`config.mk`:
```
export PLATFORM = asap7
export DESIGN_NAME = hier_fanin_collector
export DESIGN_NICKNAME = d
export VERILOG_FILES = /design/src/rtl/hier_pkg.sv /design/src/rtl/hier_rr_arbiter.sv /design/src/rtl/hier_fanin_collector.sv
export SDC_FILE = /design/constraint.sdc
export NUM_CORES = 1
export LEC_CHECK = 0
export BUFFER_PORTS_ARGS = -buffer_cell BUFx2_ASAP7_75t_R
export CAP_MARGIN = 15
export CORE_ASPECT_RATIO = 2
export CORE_UTILIZATION = 30
export CORNER = BC
export DETAILED_ROUTE_END_ITERATION = 10
export GPL_ROUTABILITY_DRIVEN = 1
export SYNTH_ARGS = -nofsm -noshare
export SYNTH_HDL_FRONTEND = slang
export SYNTH_SLANG_ARGS = --single-unit
```
`constraint.sdc`:
```
# times in ps, capacitances in fF
create_clock -name clk -period 360 [get_ports clk]
set_input_delay 72 -clock clk [delete_from_list [all_inputs] [get_ports clk]]
set_output_delay 72 -clock clk [all_outputs]
set_load 2 [all_outputs]
```
`src/rtl/hier_pkg.sv`:
```
// rtl/hier_pkg.sv - shared constants, index-width helper and child index type for the fan-in hierarchy
package hier_pkg;

  localparam int NUM_CHILD_DEF = 5;

  function automatic int idx_w(input int n);
    return (n > 1) ? $clog2(n) : 1;
  endfunction

  localparam int IDX_W = idx_w(NUM_CHILD_DEF);

  typedef logic [IDX_W-1:0] child_idx_t;

endpackage

```
`src/rtl/hier_rr_arbiter.sv`:
```
// rtl/hier_rr_arbiter.sv - combinational round-robin arbiter; search starts just after ptr
module hier_rr_arbiter
  import hier_pkg::*;
#(
  parameter  int N  = NUM_CHILD_DEF,
  localparam int IW = idx_w(N)
) (
  input  logic [N-1:0]  req,
  input  logic [IW-1:0] ptr,
  output logic [N-1:0]  gnt,
  output logic [IW-1:0] gnt_idx,
  output logic          found
);

  always_comb begin
    int c;
    c       = 0;
    gnt     = '0;
    gnt_idx = '0;
    found   = 1'b0;
    for (int k = 1; k <= N; k++) begin
      c = (int'(ptr) + k) % N;
      if (!found && req[c]) begin
        found   = 1'b1;
        gnt[c]  = 1'b1;
        gnt_idx = IW'(c);
      end
    end
  end

endmodule

```
`src/rtl/hier_fanin_collector.sv`:
```
// rtl/hier_fanin_collector.sv - merges NUM_CHILD child streams into one registered, source-tagged upstream stream
module hier_fanin_collector
  import hier_pkg::*;
#(
  parameter  int NUM_CHILD = NUM_CHILD_DEF,
  parameter  int DATA_W    = 16,
  parameter  int CNT_W     = 16,
  localparam int SRC_W     = idx_w(NUM_CHILD)
) (
  input  logic                        clk,
  input  logic                        rst_n,
  input  logic [NUM_CHILD-1:0]        child_valid,
  input  logic [NUM_CHILD*DATA_W-1:0] child_data,
  output logic [NUM_CHILD-1:0]        child_ready,
  output logic                        up_valid,
  output logic [DATA_W-1:0]           up_data,
  output logic [SRC_W-1:0]            up_src,
  input  logic                        up_ready,
  output logic [CNT_W-1:0]            beat_cnt
);

  logic                 up_valid_q, up_valid_d;
  logic [DATA_W-1:0]    up_data_q, up_data_d;
  logic [SRC_W-1:0]     up_src_q, up_src_d;
  logic [SRC_W-1:0]     ptr_q, ptr_d;
  logic [CNT_W-1:0]     beat_cnt_q, beat_cnt_d;
  logic [NUM_CHILD-1:0] gnt;
  logic [SRC_W-1:0]     gnt_idx;
  logic                 found, load_ok, child_hs, up_hs;

  hier_rr_arbiter #(.N(NUM_CHILD)) u_arb (
    .req     (child_valid),
    .ptr     (ptr_q),
    .gnt     (gnt),
    .gnt_idx (gnt_idx),
    .found   (found)
  );

  always_comb begin
    load_ok    = !up_valid_q || up_ready;
    child_hs   = load_ok && found;
    up_hs      = up_valid_q && up_ready;
    // Ready is masked in reset so no child believes a beat was taken.
    child_ready = (rst_n && child_hs) ? gnt : '0;
    up_valid_d = up_valid_q;
    up_data_d  = up_data_q;
    up_src_d   = up_src_q;
    ptr_d      = ptr_q;
    beat_cnt_d = beat_cnt_q;
    if (child_hs) begin
      up_valid_d = 1'b1;
      up_data_d  = child_data[gnt_idx*DATA_W +: DATA_W];
      up_src_d   = gnt_idx;
      ptr_d      = gnt_idx;
    end else if (up_hs) begin
      up_valid_d = 1'b0;
    end
    if (up_hs) beat_cnt_d = beat_cnt_q + CNT_W'(1);
  end

  always_ff @(posedge clk) begin
    if (!rst_n) begin
      up_valid_q <= 1'b0;
      up_data_q  <= '0;
      up_src_q   <= '0;
      ptr_q      <= SRC_W'(NUM_CHILD - 1);
      beat_cnt_q <= '0;
    end else begin
      up_valid_q <= up_valid_d;
      up_data_q  <= up_data_d;
      up_src_q   <= up_src_d;
      ptr_q      <= ptr_d;
      beat_cnt_q <= beat_cnt_d;
    end
  end

  assign up_valid = up_valid_q;
  assign up_data  = up_data_q;
  assign up_src   = up_src_q;
  assign beat_cnt = beat_cnt_q;

endmodule
```
; ---- After elaboration in Yosys (flattened, before gate mapping)
; Index checks and enable logic that the tools add are counted.
[classes]
add_sub_neg = 6
div = 5
n_lt_le_gt_ge = 10
shifts = 1
muxes = 43
n_bitwise = 4
n_reduce_logical = 19
[ops]
columns = cell, n
row1 = $ge 32x1->1 const B, 5
row2 = $lt 32x5->1 const B, 5
row3 = $mod 32x4->32 const B, 5
row4 = $shiftx 80x8->16, 1
row5 = $mux 5, 6
row6 = $mux 1, 22
row7 = $or 5x5->5, 4
row8 = $add 16x1->16 const B, 1
row9 = $bmux 1 s3, 5
row10 = $demux 1 s3, 5
row11 = $mux 3, 5
row12 = $logic_and 1x1->1, 12
row13 = $add 3x2->4 const B, 2
row14 = $add 3x3->4 const B, 2
row15 = $logic_not 1->1, 5
row16 = $add 3x1->4 const B, 1
row17 = $reduce_bool 2->1, 1
row18 = $logic_or 1x1->1, 1
[word_totals]
regBits = 39
input_bits = 88
output_inout_bits = 41
wordCells = 93

; ---- Longest topological paths before layout
; Gate-level depths: netlist (run 1).
[depth]
word_depth = 21
depth_mapped = 13
mapped_depth_nobuf = 9

; ---- Cells and area by module
; Synthesis (run 1) repeated with hierarchy kept, for this count alone.
[unflattened]
cells_unflattened = 472
area_unflattened_um2 = 52.955
[modules_own_cells]
columns = module, instances, cells_each, area_per_inst_um2, seq_area_each_um2
row1 = hier_fanin_collector, 1, 324, 37.339, 10.789
row2 = hier_rr_arbiter, 1, 148, 15.615, 0.000

; ---- Worst setup path before layout (run 1)
; Ideal clock, no wire load.
[synth_path]
kind = input-to-output
startpoint = input port child_valid[2]
endpoint = output port child_ready[2]
t_arrival_ps = 262.7
required_ps = 288.0
setup_slack_ps = 25.3
stages = 8
path_buffers = 0
path_cell_list = OR2x2 > OA21x2 > AO221x2 > OR3x2 > OR5x1 > OAI21x1 > NOR2x1 > AND2x2
[synth_between]
elab_chain_len = 19
elab_cells_between_ends = 40
classes_between = mux: 26 / bitwise: 4 / reduce/logical: 10
[synth_rtl]
columns = item, line_no
row1 = "start, declared", hier_fanin_collector.sv:12  ; input logic [NUM_CHILD-1:0] child_valid,
row2 = $bmux 1 s3, hier_rr_arbiter.sv:23  ; if (!found && req[c]) begin
row3 = $mux 1 (not written as such) (2 in a row), hier_rr_arbiter.sv:23
row4 = $mux 1, hier_rr_arbiter.sv:23
row5 = $logic_not 1->1, hier_rr_arbiter.sv:23
row6 = $logic_and 1x1->1, hier_rr_arbiter.sv:23
row7 = $mux 1, hier_rr_arbiter.sv:23
row8 = $logic_not 1->1, hier_rr_arbiter.sv:23
row9 = $logic_and 1x1->1, hier_rr_arbiter.sv:23
row10 = (+2 left out), --
row11 = $logic_and 1x1->1, hier_rr_arbiter.sv:23
row12 = $mux 1, hier_rr_arbiter.sv:23
row13 = $logic_not 1->1, hier_rr_arbiter.sv:23
row14 = $logic_and 1x1->1, hier_rr_arbiter.sv:23
row15 = $mux 1, hier_rr_arbiter.sv:23
row16 = $logic_and 1x1->1, hier_fanin_collector.sv:41  ; child_hs = load_ok && found;
row17 = $logic_and 1x1->1, hier_fanin_collector.sv:44  ; child_ready = (rst_n && child_hs) ? gnt : '0;
row18 = $mux 5 (*), hier_fanin_collector.sv:44
row19 = "end, declared", hier_fanin_collector.sv:14  ; output logic [NUM_CHILD-1:0] child_ready,
; Every way passes the cells marked *; elsewhere a longest branch is shown, timed or not. The select of a mux whose other input is x is not followed.

; ---- Worst setup path in the final report (run 1)
[layout_path]
startpoint = register ptr_q[2]
endpoint = output port child_ready[2]
[layout_between]
elab_chain_len = 21
elab_cells_between_ends = 75
classes_between = add/sub: 5 / div: 5 / order compare: 10 / mux: 36 / bitwise: 4 / reduce/logical: 15
[layout_rtl]
columns = item, line_no
row1 = "start, declared", hier_fanin_collector.sv:25  ; logic [SRC_W-1:0] ptr_q, ptr_d;
row2 = "start signal, assigned", hier_fanin_collector.sv:66  ; ptr_q <= SRC_W'(NUM_CHILD - 1);
row3 = "start signal, assigned", hier_fanin_collector.sv:72  ; ptr_q <= ptr_d;
row4 = "parallel branches: the longest is 20 deep, another holds $mod 32x4->32", --
row5 = $mux 5 (*), hier_fanin_collector.sv:44
; Mark *: on every way between the ends. The select of a mux whose other input is x is not followed.

==> out/metrics.yaml, run 1 <==
finish:
  final_cell_area_um2: 66.5
  mostFrequentLayoutCells: "BUFx2 (124), INVx1 (43), OA21x2 (39), BUFx3 (39), DFFHQNx1 (37)"
  final_common_cell: "BUFx2"
  antenna_cells: 0
  drive_gt1_frac: 0.578
  fin_cells: 682
  final_nets: 635
  syn_to_final_growth_pct: 31.2
  finish.utilization: 0.403
floorplanning:
  start_util: 0.307
  ios: 129
  core_um2: 165
  die_x_um: 11.2
  die_y_um: 20.4
  die-area_um2: 228
  num_rows: 67
grt:
  busiest_layer: "M3"
  grt-ovfl-total: 0
  grt_use_m3: 0.189
  grt_max_degree: 37
  grtUsagem2: 0.131
  m4_usage: 0.0189
  grt.total_usage: 0.0817
  grt_pass1_wl_um: 2310
  grt_pass1_vias: 4564
power:
  sequentialPowerShare: 0.128
  powerDensity_mw_per_mm2: 28300
  p_clk_frac: 0.073
  switching_share: 0.430
  total_power_mw: 1.88
  peakVddDrop_v: 0.00689
  p_comb_frac: 0.799
  switching_power_mw: 0.808
  power.leakage_nw: 41.5
  p_int_mw: 1.07
worst_setup_path:
  r2r-start: "ptr_q[2]$_SDFFE_PN1P_"
  r2r.worst_path.cells: 13
  cp-startpoint: "ptr_q[2]$_SDFFE_PN1P_"
  reg2reg_slack_ps: 34
  worstPathRequired_ps: 288
  path_max_fanout: 6
  crit_end: "child_ready[2]"
  criticalPathCategory: "reg -> out"
  critPathLaunchType: "flip-flop"
  max_stage_delay_ps: 44
  cp_num_buf_inv: 2
  cpLargestDelayFamily: "simple AND/OR/NAND/NOR gates"
  end_kind: "primary output"
  rr_endpoint: "up_data[14]$_SDFFE_PN0P_"
  cp.arrival_ps: 304
  path_depth: 10
  path_cells: "BUFx6f, OR2x2, OA21x2, AO221x2, OR3x2, OR5x1, OAI21x1, NOR2x1, AND2x2, BUFx3"
  slowest_stage: "DFFHQNx1"
placement:
  place_ws_ps: 2.50
  io_buffers: 128
  hpwl_um: 1230
  place_inst: 650
  dpl_cell_area_um2: 62.7
  gp_congestion: 0.567
job:
  drv_cap: 0
drt:
  first_iter_violations: 87
  routed_via_density: 6.80
  wirelength_um: 1560
  vias: 4640
  drc: 0
  dr.pass1.iters: 3
  avgRoutedWirePerCell_um: 2.28
  ant_nets: 0
timing:
  slew_headroom: 0.807
  skew_ps: 2.28
  setup_tns_ps: -65.7
  finalWorstSetupSlack_ps: -16.3
  fin_hold_ws_ps: 40.8
  setup_viol: 5
  max_freq_mhz: 2660
  min_period_ps: 376
  rsz0062_at_grt: "true"
  drv_slew: 0
  period_share: 1.05
  tightestPinTransition_ps: 61.8
  timing_hold_violations_final: 0
logic_synthesis:
  synth_top_area_cell: "DFFHQNx1"
  synth_top_area_frac: 0.213
  synth_area_um2: 50.7
  async_flop_share: 0
  synthCells: 404
  synthTopCellsByArea: "DFFHQNx1 (21%), OA21x2 (7.9%), AO31x2 (7.8%), AO211x2 (7.4%), AO32x1 (5.3%)"
  synth.avg_cell_area_um2: 0.125
  ys_seq_area_frac: 0.213
  synth_nets: 492
  synthFlopType: "DFFHQNx1"
  synth_warnings: 1
  ys_ff_latch: 37
  synth_cell_types: 45
cts:
  path_clk_slew_ps: 18
  cts_hold_buf: 0
  cts_tree: "built"
  clock_latency_ps: 43
  clock_path_buffers: 2
  htree_levels: 2
  ctsRootBufferMaster: "BUFx4"
  cts_made_buffers: 5
  clock_sinks: 37
status:
  outcome: "complete, but fails checks"
  violations: "negative setup slack"
hold_path:
  hold_class: "reg -> reg"
-- power groups by stage --
stage	registers (mW)	logic, mW	clock network, mW
floorplan	0.246	1.26	0
global placement	0.247	1.41	0
detailed placement	0.247	1.41	0
CTS	0.241	1.48	0.140
global route	0.242	1.55	0.143
finish	0.241	1.50	0.138
-- final cells by class --
cell class	count	area (um^2)
inverter	46	2.17
timing repair buffer	173	13.9
sequential	37	10.8
clock inverter	1	0.0729
fill	856	98.6
tap	134	3.91
multi-input combinational	284	34.6
clock buffer	7	1.06
-- repair_timing --
| item | 4_1_cts | 5_1_grt |
|---|---|---|
| resized for setup | 15 | 4 |
| setup buffers | 16 | 6 |
| pin swaps | 10 | 8 |
| gates cloned | 2 | 0 |
| endpoints found under the setup margin | 5 | 5 |
-- worst register-to-register path: cells and delay by family (launching register included) --
kind	cells	stage delay, ps
AND/OR/NAND/NOR	5	114
AO/OA/AOI/OAI	4	88
buffers and inverters	4	73
flip-flops	1	44
-- cells in the mapped netlist (2+ instances only) --
master	instances
OAI21x1	5
OR2x2	10
AO31x2	17
AND4x1	2
OA22x2	2
AND2x4	2
NOR2x1	10
OA21x2	39
OR4x1	5
OR3x1	26
AO221x1	3
BUFx6f	3
INVx1	44
DFFHQNx1	37
NAND2x1	22
OA211x2	10
AO21x1	10
AO211x2	16
AOI211x1	2
BUFx2	26
OA221x2	2
AO32x1	23
AND3x1	21
OAI22x1	2
OR5x1	20
AO222x2	4
XNOR2x2	3
AND2x2	16
BUFx12f	2
BUFx3	5
-- layer usage --
layer  share of wire  wire length (um)  vias to the layer above
M1                 -                 -                     1805
M2              0.29               452                     2457
M3              0.54               844                      282
M4             0.068               106                       96
M5             0.098               152                        0
M6                 0                 0                        0
M7                 0                 0                        -
-- worst min-delay path by stage --
stage          slack, ps  cells past startpoint                endpoint                   start
3_3_place_gp          40                      1  up_src[2]$_SDFFE_PN0P_  up_src[2]$_SDFFE_PN0P_
5_1_grt               43                      1  up_src[2]$_SDFFE_PN0P_  up_src[2]$_SDFFE_PN0P_
3_5_place_dp          40                      1  up_src[2]$_SDFFE_PN0P_  up_src[2]$_SDFFE_PN0P_
4_1_cts               41                      1  up_src[2]$_SDFFE_PN0P_  up_src[2]$_SDFFE_PN0P_
2_1_floorplan         39                      1  up_src[2]$_SDFFE_PN0P_  up_src[2]$_SDFFE_PN0P_
6_report              41                      1  up_src[2]$_SDFFE_PN0P_  up_src[2]$_SDFFE_PN0P_
-- cells by family after synthesis --
logic type	Yosys count	synth area share
compound gates	140	0.400
xor+xnor	4	0.0127
fa+ha+maj	1	0.00259
buf+inv	83	0.109
flops	37	0.213
simple gates	139	0.263
-- sequential cells by signal (all words and copies together), names as in the netlist --
name      flops
up_valid      1
up_src        3
beat_cnt     16
ptr_q         1
up_data      16
Power figures use the tool's default switching activity.
==> run 2, diff against run 1 <==
- CTS_BUF_LIST: not set -> BUFx8_ASAP7_75t_R
==> run 2 against run 1 <==
The flow still finishes with violations (negative setup slack). Critical path type unchanged. Maximum frequency up 1.8%. Clock-buffer cell count down 1. Combinational power about the same. Clock skew down 0.28 ps. Flip-flop and latch count unchanged. Worst setup slack better by 6.6 ps. Largest cell class unchanged.
==> out/metrics.yaml, run 2 (synthesis gave the netlist of run 1 again) <==
finish:
  finish.utilization: 0.403  # about the same
  drive_gt1_frac: 0.578  # unchanged
  antenna_cells: 0  # unchanged
  final_cell_area_um2: 66.6  # was 66.5 um^2
  syn_to_final_growth_pct: 31.4  # was 31.2%
  fin_cells: 682  # unchanged
  final_common_cell: "BUFx2"  # unchanged
  final_nets: 635  # unchanged
  mostFrequentLayoutCells: "BUFx2 (124), INVx1 (43), OA21x2 (39), BUFx3 (39), DFFHQNx1 (37)"  # unchanged
cts:
  ctsRootBufferMaster: "BUFx8"  # was BUFx4
  clock_path_buffers: 2  # unchanged
  cts_tree: "built"  # unchanged
  path_clk_slew_ps: 13  # was 18 ps
  clock_sinks: 37  # unchanged
  clock_latency_ps: 37  # was 43 ps
  htree_levels: 2  # unchanged
  cts_made_buffers: 5  # unchanged
  cts_hold_buf: 0  # unchanged
floorplanning:
  num_rows: 67  # unchanged
  core_um2: 165  # unchanged
  ios: 129  # unchanged
  die_y_um: 20.4  # unchanged
  die-area_um2: 228  # unchanged
  die_x_um: 11.2  # unchanged
  start_util: 0.307  # unchanged
worst_setup_path:
  end_kind: "primary output"  # unchanged
  path_max_fanout: 6  # unchanged
  crit_end: "child_ready[2]"  # unchanged
  worstPathRequired_ps: 288  # about the same
  cp.arrival_ps: 298  # was 304 ps
  reg2reg_slack_ps: 34  # about the same
  criticalPathCategory: "reg -> out"  # unchanged
  rr_endpoint: "up_data[14]$_SDFFE_PN0P_"  # unchanged
  critPathLaunchType: "flip-flop"  # unchanged
  r2r.worst_path.cells: 13  # unchanged
  cp-startpoint: "ptr_q[2]$_SDFFE_PN1P_"  # unchanged
  r2r-start: "ptr_q[2]$_SDFFE_PN1P_"  # unchanged
timing:
  timing_hold_violations_final: 0  # unchanged
  min_period_ps: 370  # was 376 ps
  rsz0062_at_grt: "true"  # unchanged
  skew_ps: 2.00  # was 2.28 ps
  finalWorstSetupSlack_ps: -9.78  # was -16.3 ps
  tightestPinTransition_ps: 61.9  # was 61.8 ps
  drv_slew: 0  # unchanged
  slew_headroom: 0.806  # was 0.807
  setup_viol: 5  # unchanged
  period_share: 1.03  # was 1.05
  max_freq_mhz: 2700  # was 2660 MHz
drt:
  wirelength_um: 1560  # about the same
  dr.pass1.iters: 4  # was 3
  routed_via_density: 6.82  # was 6.80
  ant_nets: 0  # unchanged
  vias: 4653  # was 4,640
  avgRoutedWirePerCell_um: 2.29  # was 2.28 um
  drc: 0  # unchanged
  first_iter_violations: 80  # was 87
status:
  outcome: "complete, but fails checks"  # unchanged
  violations: "negative setup slack"  # unchanged
grt:
  grt.total_usage: 0.0818  # was 0.0817
  grt_max_degree: 37  # unchanged
  grt_pass1_vias: 4565  # was 4,564
  grt_pass1_wl_um: 2310  # about the same
  grt-ovfl-total: 0  # unchanged
power:
  total_power_mw: 1.88  # about the same
  powerDensity_mw_per_mm2: 28300  # about the same
  power.leakage_nw: 41.6  # was 41.5 nW
  peakVddDrop_v: 0.00701  # was 0.00689 V
placement:
  hpwl_um: 1230  # unchanged
  io_buffers: 128  # unchanged
  gp_congestion: 0.567  # unchanged
  dpl_cell_area_um2: 62.7  # unchanged
  place_inst: 650  # unchanged
hold_path:
  hold_class: "reg -> reg"  # unchanged
job:
  drv_cap: 0  # unchanged
## run 2: cell types whose count changed in the layout (fill, tap and decap cells not counted), sizes merged
cell  previous run  this run
INV             47        48
BUF            180       179
## run 2: worst min-delay path by stage
stage,slack (ps),cells past startpoint,from,end
after CTS,41,1,up_src[2]$_SDFFE_PN0P_,up_src[2]$_SDFFE_PN0P_
after global placement,40,1,up_src[2]$_SDFFE_PN0P_,up_src[2]$_SDFFE_PN0P_
final,41,1,up_src[2]$_SDFFE_PN0P_,up_src[2]$_SDFFE_PN0P_
after detailed placement,40,1,up_src[2]$_SDFFE_PN0P_,up_src[2]$_SDFFE_PN0P_
after floorplan,39,1,up_src[2]$_SDFFE_PN0P_,up_src[2]$_SDFFE_PN0P_
after global routing,43,1,up_src[2]$_SDFFE_PN0P_,up_src[2]$_SDFFE_PN0P_
## run 2: worst max-delay path: stages (launching register included)
cell	delay [ps]
DFFHQNx1	42
BUFx6f	21
OR2x2	19
OA21x2	12
AO221x2	29
OR3x2	26
OR5x1	38
OAI21x1	13
NOR2x1	20
AND2x2	22
BUFx3	13
## run 2: cell type report
class / instances / area [um^2]
fill: 850 / 98.5
multi-input combinational: 284 / 34.6
timing repair buffer: 173 / 13.9
sequential: 37 / 10.8
tap: 134 / 3.91
inverter: 46 / 2.17
clock buffer: 6 / 1.05
clock inverter: 2 / 0.160
## run 2: routing by layer
metal	GRT usage	up-vias	wire length, um
M7	0	-	0
M6	0	0	0
M5	0.0556	0	153
M4	0.0184	101	107
M3	0.189	311	849
M2	0.131	2436	450
M1	-	1805	-
## run 2: through the flow
| step | setup slack [ps] | hold slack, ps | setup TNS (ps) |
|---|---|---|---|
| floorplan | 25.3 | 39.1 | 0 |
| global placement | 3.02 | 40.5 | 0 |
| detailed placement | 2.50 | 40.4 | 0 |
| CTS | -8.48 | 41.2 | -33.2 |
| global route | -15.1 | 43.0 | -59.7 |
| finish | -9.78 | 40.9 | -33.1 |
## run 2: timing repair
| action | 4_1_cts | 5_1_grt |
|---|---|---|
| pin swaps | 10 | 8 |
| endpoints found under the setup margin | 5 | 5 |
| setup buffers | 16 | 6 |
| gates cloned | 2 | 0 |
| gates resized for setup | 15 | 4 |
## run 2: report_power, final
| part | leakage [nW] | switching (mW) | internal [mW] |
|---|---|---|---|
| clock network | 1.03 | 0.0619 | 0.0784 |
| logic | 34.6 | 0.737 | 0.764 |
| registers | 5.98 | 0.0127 | 0.229 |
==> run 3, diff against run 2 <==
- CORE_UTILIZATION: 30 -> 54
- PLACE_DENSITY: not set -> 0.84
- RECOVER_POWER: not set -> 100
- clock period: 360 -> 410 ps (I/O delays scaled with it)
==> run 3 against run 2 <==
Via count is 3.3% lower. Final cell count is 9.8% lower. Clock-buffer cell count stayed put. First-iteration DRC count is 36% lower. Critical endpoint unchanged. The run now ends clean.
==> out/metrics.yaml, run 3 (synthesis gave the netlist of run 1 again) <==
drt:
  wirelength_um: 1340  # was 1560 um
  avgRoutedWirePerCell_um: 2.18  # was 2.29 um
  routed_via_density: 7.32  # was 6.82
  vias: 4500  # was 4,653
  ant_nets: 0  # unchanged
  drc: 0  # unchanged
  dr.pass1.iters: 2  # was 4
  first_iter_violations: 51  # was 80
timing:
  period_share: 0.976
  max_freq_mhz: 2500
  fin_hold_ws_ps: 40.9  # about the same
  drv_slew: 0  # unchanged
  finalWorstSetupSlack_ps: 9.96  # was -9.78 ps
  min_period_ps: 400
  tightestPinTransition_ps: 114  # was 61.9 ps
  timing_hold_violations_final: 0  # unchanged
  slew_headroom: 0.644  # was 0.806
  setup_tns_ps: 0  # was -33.1 ps
  rsz0062_at_grt: "false"  # was true
  skew_ps: 1.45  # was 2.00 ps
  setup_viol: 0  # was 5
cts:
  path_clk_slew_ps: 12  # was 13 ps
  clock_path_buffers: 2  # unchanged
  cts_tree: "built"  # unchanged
  ctsRootBufferMaster: "BUFx8"  # unchanged
  cts_made_buffers: 5  # unchanged
  cts_hold_buf: 0  # unchanged
  clock_sinks: 37  # unchanged
  clock_latency_ps: 36  # was 37 ps
  htree_levels: 2  # unchanged
finish:
  final_nets: 602  # was 635
  antenna_cells: 0  # unchanged
  drive_gt1_frac: 0.544  # was 0.578
  fin_cells: 615  # was 682
  mostFrequentLayoutCells: "BUFx2 (131), INVx1 (43), OA21x2 (39), DFFHQNx1 (36), OR3x1 (26)"  # was BUFx2 (124), INVx1 (43), OA21x2 (39), BUFx3 (39), DFFHQNx1 (37)
  final_common_cell: "BUFx2"  # unchanged
  syn_to_final_growth_pct: 22.0  # was 31.4%
power:
  total_power_mw: 1.54  # was 1.88 mW
  powerDensity_mw_per_mm2: 24800  # was 28,300 mW/mm^2
  power.leakage_nw: 37.5  # was 41.6 nW
  peakVddDrop_v: 0.00644  # was 0.00701 V
worst_setup_path:
  max_stage_delay_ps: 38  # was 42 ps
  slowest_stage: "OR5x1"  # was DFFHQNx1
  r2r-start: "up_src[1]$_SDFFE_PN0P_"  # was ptr_q[2]$_SDFFE_PN1P_
  cp-startpoint: "ptr_q[2]$_SDFFE_PN1P_"  # unchanged
  cp_common_cell: "AND2x2"
  end_kind: "primary output"  # unchanged
  path_max_fanout: 18  # was 6
  r2r.worst_path.cells: 11  # was 13
  cp.arrival_ps: 318  # was 298 ps
  critPathLaunchType: "flip-flop"  # unchanged
  worstPathRequired_ps: 328  # was 288 ps
  rr_endpoint: "up_data[3]$_SDFFE_PN0P_"  # was up_data[14]$_SDFFE_PN0P_
  path_cells: "BUFx6f, AND2x2, AND3x1, AO221x2, OR3x2, OR5x1, OAI21x1, NOR2x1, AND2x2, BUFx2"  # was BUFx6f, OR2x2, OA21x2, AO221x2, OR3x2, OR5x1, OAI21x1, NOR2x1, AND2x2, BUFx3
  reg2reg_slack_ps: 10  # was 34 ps
  crit_end: "child_ready[2]"  # unchanged
  criticalPathCategory: "reg -> out"  # unchanged
placement:
  gp_congestion: 0.575  # was 0.567
  place_ws_ps: 15.5  # was 2.50 ps
  io_buffers: 128  # unchanged
  hpwl_um: 1070  # was 1230 um
  place_inst: 604  # was 650
hold_path:
  hold_class: "reg -> reg"  # unchanged
grt:
  grt-ovfl-total: 0  # unchanged
  grt_pass1_vias: 4415  # was 4,565
  grt.total_usage: 0.115  # was 0.0818
  grt_max_degree: 38  # was 37
  grt_pass1_wl_um: 2040  # was 2310 um
floorplanning:
  ios: 129  # unchanged
  num_rows: 50  # was 67
  die_y_um: 15.7  # was 20.4 um
  die_x_um: 8.85  # was 11.2 um
  start_util: 0.552  # was 0.307
  core_um2: 91.9  # was 165 um^2
  die-area_um2: 139  # was 228 um^2
status:
  outcome: "finished, final reports clean"  # was complete, but fails checks
job:
  drv_cap: 0  # unchanged
## run 3: worst min path at each step
stage	from	cells after the start	slack, ps	endpoint
2_1_floorplan	up_src[2]$_SDFFE_PN0P_	1	39	up_src[2]$_SDFFE_PN0P_
3_3_place_gp	up_src[2]$_SDFFE_PN0P_	1	41	up_src[2]$_SDFFE_PN0P_
3_5_place_dp	up_src[2]$_SDFFE_PN0P_	1	41	up_src[2]$_SDFFE_PN0P_
4_1_cts	up_src[2]$_SDFFE_PN0P_	1	41	up_src[2]$_SDFFE_PN0P_
5_1_grt	up_src[2]$_SDFFE_PN0P_	1	44	up_src[2]$_SDFFE_PN0P_
6_report	up_src[2]$_SDFFE_PN0P_	1	41	up_src[2]$_SDFFE_PN0P_
## run 3: timing repair
| action | 4_1_cts | 5_1_grt |
|---|---|---|
| pin swaps | 0 | 2 |
| resized for setup | 1 | 7 |
| endpoints found under the setup margin | 4 | 4 |
| setup buffers | 0 | 3 |
| hold endpoints to repair | 0 | 0 |
## run 3: power breakdown
group | switching (mW) | internal, mW | leakage [nW]
Sequential | 0.0158 | 0.202 | 6.02
Combinational | 0.605 | 0.592 | 30.4
Clock | 0.0525 | 0.0688 | 1.03
Total | 0.673 | 0.862 | 37.5
## run 3: stage by stage
stage	area [um^2]	utilization
after global routing	61.8	0.673
after floorplan	50.7	-
final	61.8	0.673
after CTS	61.5	0.670
after global placement	60.3	0.657
after detailed placement	60.3	0.657
## run 3: layout make-up
class,count,area [um^2]
Clock buffer,6,1.05
Clock inverter,2,0.160
Fill cell,522,30.0
Inverter,46,2.11
Multi-Input combinational cell,284,34.3
Sequential cell,37,10.8
Tap cell,100,2.92
Timing Repair Buffer,140,10.5
## run 3: layer usage
layer	wire length [um]	up-vias	track usage
M7	0	-	0
M6	0	0	0
M5	95	0	0.0546
M4	113	93	0.0228
M3	758	323	0.279
M2	371	2346	0.193
M1	-	1738	-
## run 3: worst max-delay path, delay by kind of cell, from the launching register on
kind	cells	cell delay, ps
AO/OA/AOI/OAI	2	48
buffers and inverters	2	36
flip-flops	1	38
AND/OR/NAND/NOR	6	154
